==> src/rtl/mem_port_arbiter.sv <==
// mem_port_arbiter: shares one memory port between the inst (m0) and data (m1) masters.
// Define MEM_ARB_PERF_CNT_EN to add per-master transfer and conflict counters.
package mem_port_arbiter_pkg;
   typedef enum logic [1:0] {
      MEM_W_BYTE = 2'd0,
      MEM_W_HALF = 2'd1,
      MEM_W_WORD = 2'd2
   } mem_w_size_e;
endpackage

// state     | meaning
// S_IDLE    | no grant locked; arbitrate among valid masters each cycle
// S_LOCK_M0 | m0 was granted but slave stalled; m0 held until its transfer
// S_LOCK_M1 | m1 was granted but slave stalled; m1 held until its transfer
module mem_port_arbiter
   import mem_port_arbiter_pkg::*;
#(
   parameter int ADDR_WIDTH    = 32,
   parameter int DATA_WIDTH    = 32,
   parameter bit DATA_PRIORITY = 1'b1
) (
   input  logic                  i_clk,
   input  logic                  i_rst_n,
   input  logic                  i_m0_valid,
   input  logic                  i_m0_w_en,
   input  logic [ADDR_WIDTH-1:0] i_m0_addr,
   input  logic [DATA_WIDTH-1:0] i_m0_w_data,
   input  mem_w_size_e           i_m0_w_size,
   output logic                  o_m0_ready,
   output logic [DATA_WIDTH-1:0] o_m0_r_data,
   input  logic                  i_m1_valid,
   input  logic                  i_m1_w_en,
   input  logic [ADDR_WIDTH-1:0] i_m1_addr,
   input  logic [DATA_WIDTH-1:0] i_m1_w_data,
   input  mem_w_size_e           i_m1_w_size,
   output logic                  o_m1_ready,
   output logic [DATA_WIDTH-1:0] o_m1_r_data,
   output logic                  o_s_valid,
   output logic                  o_s_w_en,
   output logic [ADDR_WIDTH-1:0] o_s_addr,
   output logic [DATA_WIDTH-1:0] o_s_w_data,
   output mem_w_size_e           o_s_w_size,
   input  logic                  i_s_ready,
   input  logic [DATA_WIDTH-1:0] i_s_r_data
`ifdef MEM_ARB_PERF_CNT_EN
   ,
   output logic [31:0]           o_m0_xfer_cnt,
   output logic [31:0]           o_m1_xfer_cnt,
   output logic [31:0]           o_conflict_cnt
`endif
);

   typedef enum logic [1:0] {S_IDLE, S_LOCK_M0, S_LOCK_M1} state_e;
   typedef enum logic [1:0] {LAST_NONE, LAST_M0, LAST_M1} last_e;

   state_e r_state;
   state_e w_next_state;
   last_e  r_last;
   logic   r_rsp_owner;
   logic   w_gnt_vld;
   logic   w_gnt;
   logic   w_xfer;

   always_comb begin
      w_next_state = r_state;
      w_gnt_vld    = 1'b0;
      w_gnt        = 1'b0;
      unique case (r_state)
         S_IDLE: begin
            if (i_m0_valid && i_m1_valid) begin
               w_gnt_vld = 1'b1;
               case (r_last)
                  LAST_M0: w_gnt = 1'b1;
                  LAST_M1: w_gnt = 1'b0;
                  default: w_gnt = DATA_PRIORITY;
               endcase
            end else if (i_m0_valid) begin
               w_gnt_vld = 1'b1;
               w_gnt     = 1'b0;
            end else if (i_m1_valid) begin
               w_gnt_vld = 1'b1;
               w_gnt     = 1'b1;
            end
            if (w_gnt_vld && !i_s_ready)
               w_next_state = w_gnt ? S_LOCK_M1 : S_LOCK_M0;
         end
         S_LOCK_M0: begin
            w_gnt     = 1'b0;
            w_gnt_vld = i_m0_valid;
            if (!i_m0_valid || i_s_ready)
               w_next_state = S_IDLE;
         end
         S_LOCK_M1: begin
            w_gnt     = 1'b1;
            w_gnt_vld = i_m1_valid;
            if (!i_m1_valid || i_s_ready)
               w_next_state = S_IDLE;
         end
         default: w_next_state = S_IDLE;
      endcase
      // Outputs go quiet the moment reset asserts, even with masters still requesting.
      w_gnt_vld = w_gnt_vld & i_rst_n;
   end

   assign w_xfer = w_gnt_vld & i_s_ready;

   always_ff @(posedge i_clk or negedge i_rst_n) begin
      if (!i_rst_n) begin
         r_state     <= S_IDLE;
         r_last      <= LAST_NONE;
         r_rsp_owner <= 1'b0;
      end else begin
         r_state <= w_next_state;
         if (w_xfer) begin
            r_last      <= w_gnt ? LAST_M1 : LAST_M0;
            r_rsp_owner <= w_gnt;
         end
      end
   end

   assign o_s_valid   = w_gnt_vld;
   assign o_s_w_en    = w_gnt_vld & (w_gnt ? i_m1_w_en : i_m0_w_en);
   assign o_s_addr    = w_gnt_vld ? (w_gnt ? i_m1_addr : i_m0_addr) : '0;
   assign o_s_w_data  = w_gnt_vld ? (w_gnt ? i_m1_w_data : i_m0_w_data) : '0;
   assign o_s_w_size  = w_gnt_vld ? (w_gnt ? i_m1_w_size : i_m0_w_size) : MEM_W_BYTE;
   assign o_m0_ready  = w_gnt_vld & ~w_gnt & i_s_ready;
   assign o_m1_ready  = w_gnt_vld &  w_gnt & i_s_ready;
   assign o_m0_r_data = (i_rst_n && !r_rsp_owner) ? i_s_r_data : '0;
   assign o_m1_r_data = (i_rst_n &&  r_rsp_owner) ? i_s_r_data : '0;

`ifdef MEM_ARB_PERF_CNT_EN
   logic        w_conflict;
   logic [31:0] r_m0_xfer_cnt;
   logic [31:0] r_m1_xfer_cnt;
   logic [31:0] r_conflict_cnt;

   always_comb begin
      w_conflict = 1'b0;
      case (r_state)
         S_LOCK_M0: w_conflict = i_m1_valid;
         S_LOCK_M1: w_conflict = i_m0_valid;
         default:   w_conflict = i_m0_valid & i_m1_valid;
      endcase
   end

   always_ff @(posedge i_clk or negedge i_rst_n) begin
      if (!i_rst_n) begin
         r_m0_xfer_cnt  <= '0;
         r_m1_xfer_cnt  <= '0;
         r_conflict_cnt <= '0;
      end else begin
         if (w_xfer && !w_gnt) r_m0_xfer_cnt <= r_m0_xfer_cnt + 32'd1;
         if (w_xfer &&  w_gnt) r_m1_xfer_cnt <= r_m1_xfer_cnt + 32'd1;
         if (w_conflict)       r_conflict_cnt <= r_conflict_cnt + 32'd1;
      end
   end

   assign o_m0_xfer_cnt  = r_m0_xfer_cnt;
   assign o_m1_xfer_cnt  = r_m1_xfer_cnt;
   assign o_conflict_cnt = r_conflict_cnt;
`endif

endmodule

==> config.mk <==
export PLATFORM = asap7
export DESIGN_NAME = mem_port_arbiter
export DESIGN_NICKNAME = d
export VERILOG_FILES = /design/src/rtl/mem_port_arbiter.sv
export SDC_FILE = /design/constraint.sdc
export NUM_CORES = 1
export LEC_CHECK = 0
export BUFFER_PORTS_ARGS = -buffer_cell BUFx2_ASAP7_75t_R
export CORE_MARGIN = 2.5
export CORE_UTILIZATION = 38
export CORNER = TC
export DETAILED_ROUTE_END_ITERATION = 8
export PLACE_DENSITY = 0.84
export SLEW_MARGIN = 20
export SYNTH_ARGS = -nofsm -noshare
export SYNTH_HDL_FRONTEND = slang
export SYNTH_SLANG_ARGS = --single-unit
==> constraint.sdc <==
# times in ps, capacitances in fF
create_clock -name i_clk -period 300 [get_ports i_clk]
set_clock_uncertainty 5 [all_clocks]
set_input_delay 15 -clock i_clk [delete_from_list [all_inputs] [get_ports i_clk]]
set_output_delay 15 -clock i_clk [all_outputs]
set_load 0.5 [all_outputs]
==> flow_summary.yaml, run 1 <==
synthesis:
  synth-seq-cells: 4
  seq_area_frac_synth: 0.0424
  syn-cell-area_um2: 35.8
  syn_inst: 348
  avgSynthCellArea_um2: 0.103
  synth_compound_area_frac: 0.625
  synth_cell_type_count: 25
  synth_xor_area_frac: 0
  postSynth.asyncResetShare: 1.00
  synthAdderAreaFrac: 0
  synth_comb_area_leader: "compound AO/OA/AOI/OAI gates"
  synth_warnings: 1
  synth-main-ff-cell: "DFFASRHQNx1"
  synth-simple-area-share: 0.182
worst_setup_path:
  cp_max_fo: 70
  startpoint: "r_last[1]"
  crit_type: "reg2out"
  reg2reg_depth: 5
  cp-start-kind: "register"
  critPathRequiredTime_ps: 280
  cp-end-kind: "output pin"
  timing.rr.start: "r_state[0]"
  arrival_ps: 294
global_route:
  overflow: 0
  grt_first_pass_wirelength_um: 2740
  grt_max_degree: 71
  grtUsageTotal: 0.101
  grt_pass1_vias: 4719
cts:
  htreeDepth: 1
  cts_tree: "done"
  root_buffer: "BUFx2"
  cts.sinks: 4
  clk_path_buf_depth: 2
  clk_latency_ps: 34
  numCtsBuffers: 3
  path_clk_slew_ps: 10
sta:
  period_needed_ps: 314
  worst_slack_ps: -14.1
  tightest_slew_ps: 103
  hold_viol_final: 0
  post-route-period-util: 1.05
  drv_slew: 0
  fmax_ghz: 3.18
  max_slew_margin: 0.677
  finalSetupViolCount: 43
  rsz0062_at_grt: "yes"
power:
  p_leak_uw: 0.0618
  seq_power_share: 0.057
  switching_share: 0.396
  pwr-share-clk: 0.051
  finalPower_uw: 313
  p_switching_uw: 124
  combPwrFrac: 0.892
  cellInternalPower_uw: 189
  ir_drop_v: 0.00186
  power.density_nw_per_um2: 5280
drt:
  drc: 0
  wl_m2_um: 515
  first_pass_iters: 4
  routedWlPerCell_um: 2.90
  wl_m3_um: 726
  ant_nets: 0
  avgViaCountPerCell: 7.20
  wl_m4_um: 464
  first_iter_violations: 204
  via_count: 5023
  wl_um: 2020
placement:
  postPlaceCellArea_um2: 57.0
  io_buffers: 304
  gp_congestion: 0.581
  dpl.hpwl_um: 1680
run:
  drv_cap: 0
min_path:
  hp-class: "in2reg"
  holdPathStages: 3
  hold_start: "i_s_ready"
finish:
  final_nets: 801
  finalInstanceArea_um2: 59.2
  antenna_cells: 0
  areaGrowthSynthToFinish_pct: 65.5
  final_util: 0.649
  fillerInstances: 514
  drive_above_1_share: 0.869
floorplan:
  die_x_um: 14.7
  core_um2: 91.3
  rows: 35
  ios: 305
  die_h_um: 14.7
  start_util: 0.392
  die-area_um2: 216
status:
  violations: "negative setup slack"
  status: "complete, but fails checks"
[registers in the layout (all words and copies together), names as in the netlist]
signal and flops:
r_state 2, r_last 2
[kinds of logic (layout without fill, tap and decap cells)]
| kind of cell | after synthesis | in the layout |
|---|---|---|
| flops | 4 | 4 |
| simple gates | 71 | 71 |
| buf+inv | 64 | 340 |
| other cells | 1 | 4 |
| compound gates | 208 | 209 |
[cell type report]
cell class | instances | area [um^2] | area share
flip-flops and latches | 4 | 1.52 | 0.0256
inverters | 7 | 0.379 | 0.00640
tie cells | 4 | 0.175 | 0.00295
repair buffers | 330 | 25.8 | 0.435
clock buffers | 3 | 0.219 | 0.00369
multi-input cells | 280 | 29.1 | 0.492
well taps | 70 | 2.04 | 0.0345
[power by group through the flow]
stage / clock [uW] / combinational (uW) / sequential (uW)
floorplan: 0 / 174 / 17.0
global placement: 0 / 260 / 18.2
detailed placement: 0 / 263 / 18.4
CTS: 16.5 / 266 / 18.0
global route: 17.0 / 291 / 18.0
finish: 16.1 / 279 / 17.8
[final timing paths]
check | to | slack [ps]
setup / recovery | o_s_w_data[16] | -14
hold reg to reg | r_last[0] | 58
max in group asynchronous | r_last[0] | 246
min in group asynchronous | r_state[1] | 6
hold / removal | r_state[1] | 4
setup reg to reg | r_last[0] | 79
[per-stage QoR]
| stage | setup slack [ps] | hold slack [ps] | TNS (ps) | std cells |
|---|---|---|---|---|
| floorplan | 60.9 | -11.2 | 0 | 351 |
| global placement | 36.5 | 6.07 | 0 | 684 |
| detailed placement | 31.9 | 6.82 | 0 | 684 |
| CTS | 3.74 | 3.86 | 0 | 691 |
| global route | -15.4 | 5.07 | -513 | 698 |
| finish | -14.1 | 4.11 | -395 | 698 |
[worst max-delay path: stages (launching register included)]
cell and delay, ps:
DFFASRHQNx1 72, INVx4 13, AND4x2 38, BUFx12f 28, OA21x2 40, OA21x2 21
BUFx2 18
[routing by layer]
layer | track usage | share of wire | vias to the layer above
M1 | - | - | 1887
M2 | 0.154 | 0.25 | 2430
M3 | 0.156 | 0.36 | 532
M4 | 0.118 | 0.23 | 172
M5 | 0.0888 | 0.16 | 2
M6 | 0 | 0 | 0
M7 | 0 | 0 | -
[Yosys cell counts, types with 4 or more instances]
| master | count | share of area |
|---|---|---|
| BUFx6f | 6 | 0.024 |
| OA211x2 | 69 | 0.22 |
| OA21x2 | 134 | 0.38 |
| DFFASRHQNx1 | 4 | 0.042 |
| BUFx3 | 9 | 0.022 |
| INVx1 | 5 | 0.0061 |
| AND3x1 | 64 | 0.16 |
| BUFx2 | 40 | 0.081 |
[layout by cell type, fill, tap and decap left out, drive strengths merged, types with 2 or more instances in the layout]
cell type	n
BUF	333
OA21	134
OA211	69
AND3	64
INV	7
DFFASRHQN	4
TIEHI	4
OA31	2
AO21	2
[what timing repair did]
item                                   4_1_cts  5_1_grt
hold buffers                                 2        0
cloned                                       0        6
setup endpoints to repair                   65       57
pin swaps                                    1        4
setup buffers                                2        1
endpoints found under the hold margin        2        0
resized for setup                            2       57
(Power assumes the default switching activity.)
==> run 2, diff against run 1 <==
Settings changed: SETUP_SLACK_MARGIN set to 50.0.
==> flow_summary.yaml, run 2 (same netlist as run 1, synthesis figures left out) <==
power:
  combPwrFrac: 0.892
  cellInternalPower_uw: 192
  seq_power_share: 0.057
  ir_drop_v: 0.00152
  p_switching_uw: 123
  switching_share: 0.390
  pwr-share-clk: 0.051
  p_leak_uw: 0.0639
  power.density_nw_per_um2: 5280
worst_setup_path:
  arrival_ps: 275
  cp-start-kind: "register"
  crit_type: "reg2out"
  reg2reg_depth: 6
  critPathRequiredTime_ps: 280
  cp-end-kind: "output pin"
  timing.rr.start: "r_last[1]"
  slowest_stage: "DFFASRHQNx1"
  cp_max_fo: 35
  cp_common_cell: "OA21x2"
  cpPeakStageDelay_ps: 74
  r2r_setup_slack_ps: 48
  path_cells: "INVx4 > AND4x2 > BUFx12f > OA21x2 > OA21x2 > BUFx3"
  r2r-end: "r_last[0]"
sta:
  drv_slew: 0
  max_slew_margin: 0.682
  finalSetupViolCount: 0
  period_needed_ps: 295
  tightest_slew_ps: 102
  fmax_ghz: 3.39
  post-route-period-util: 0.983
  fin_hold_ws_ps: 4.25
  rsz0062_at_grt: "yes"
  hold_viol_final: 0
  final.setup.tns_ps: 0
status:
  status: "finished clean"
drt:
  via_count: 5031
  routedWlPerCell_um: 2.91
  avgViaCountPerCell: 7.23
  first_pass_iters: 6
  wl_um: 2030
  drc: 0
  first_iter_violations: 206
  ant_nets: 0
floorplan:
  ios: 305
  die_h_um: 14.7
  die_x_um: 14.7
  die-area_um2: 216
  rows: 35
  core_um2: 91.3
  start_util: 0.392
cts:
  htreeDepth: 1
  numCtsBuffers: 3
  root_buffer: "BUFx2"
  path_clk_slew_ps: 10
  clk_path_buf_depth: 2
  cts.sinks: 4
  clk_latency_ps: 34
  cts_tree: "done"
min_path:
  hp-class: "in2reg"
  hold_start: "i_s_ready"
  holdPathEnd: "r_state[1]"
  holdPathStages: 3
finish:
  final_nets: 799
  antenna_cells: 0
  drive_above_1_share: 0.871
  largest_registers: "r_last: 2 flops, r_state: 2 flops"
  mostFrequentLayoutCell: "BUFx2"
  areaGrowthSynthToFinish_pct: 66.4
  fillerInstances: 524
  final_cell_mix: "BUFx2 (241), OA21x2 (134), BUFx3 (81)"
global_route:
  overflow: 0
  grtUsageTotal: 0.102
  grt_pass1_vias: 4739
  grt_max_degree: 67
  grt_first_pass_wirelength_um: 2750
placement:
  io_buffers: 304
  dpl.hpwl_um: 1680
  gp_congestion: 0.581
run:
  drv_cap: 0
[run 2: worst max path at each step]
stage,from,to
2_1_floorplan,r_state[0],o_s_w_data[23]
3_3_place_gp,r_last[1],o_s_w_data[27]
3_5_place_dp,r_last[1],o_s_w_data[21]
4_1_cts,r_last[1],o_s_w_data[16]
5_1_grt,r_last[1],o_s_w_data[26]
6_report,r_last[1],o_s_w_data[25]
[run 2: layer usage]
metal  part of all wire  GRT usage  wire length, um
M2                 0.25      0.155              504
M3                 0.37      0.158              742
M4                 0.23      0.118              470
M5                 0.15     0.0888              307
M6                    0          0                0
M7                    0          0                0
[run 2: critical path, delay by kind of cell (launching register included)]
kind,cells,cell delay [ps]
buf+inv,3,59
compound gates,2,51
flops,1,74
simple gates,1,45
[run 2: layout make-up]
type / count / area, um^2 / share of cell area
multi-input combinational: 279 / 28.9 / 0.486
timing repair buffer: 329 / 26.3 / 0.441
tap: 70 / 2.04 / 0.0343
sequential: 4 / 1.52 / 0.0255
inverter: 7 / 0.379 / 0.00636
clock buffer: 3 / 0.219 / 0.00367
tie: 4 / 0.175 / 0.00294
[run 2: through the flow]
stage	area [um^2]	cells	setup WS (ps)	util	total power, uW
final	59.6	696	5.01	0.652	314
after detailed placement	57.0	684	31.9	0.624	281
after floorplan	35.9	351	60.9	-	191
after CTS	58.1	692	11.5	0.637	304
after global routing	59.6	696	0.358	0.652	328
after global placement	57.0	684	36.5	0.624	278
[run 2: power by group through the flow]
stage	clock network (uW)	registers (uW)	logic, uW
2_1_floorplan	0	17.0	174
3_3_place_gp	0	18.2	260
3_5_place_dp	0	18.4	263
4_1_cts	16.5	18.0	270
5_1_grt	17.0	18.0	294
6_report	16.1	17.8	281
[run 2: what timing repair did]
item,in CTS,in global routing
pin swaps,2,3
cloned,1,1
setup buffers,2,3
hold endpoints to repair,2,0
hold buffers,2,0
resized for setup,12,69
endpoints found under the setup margin,101,102
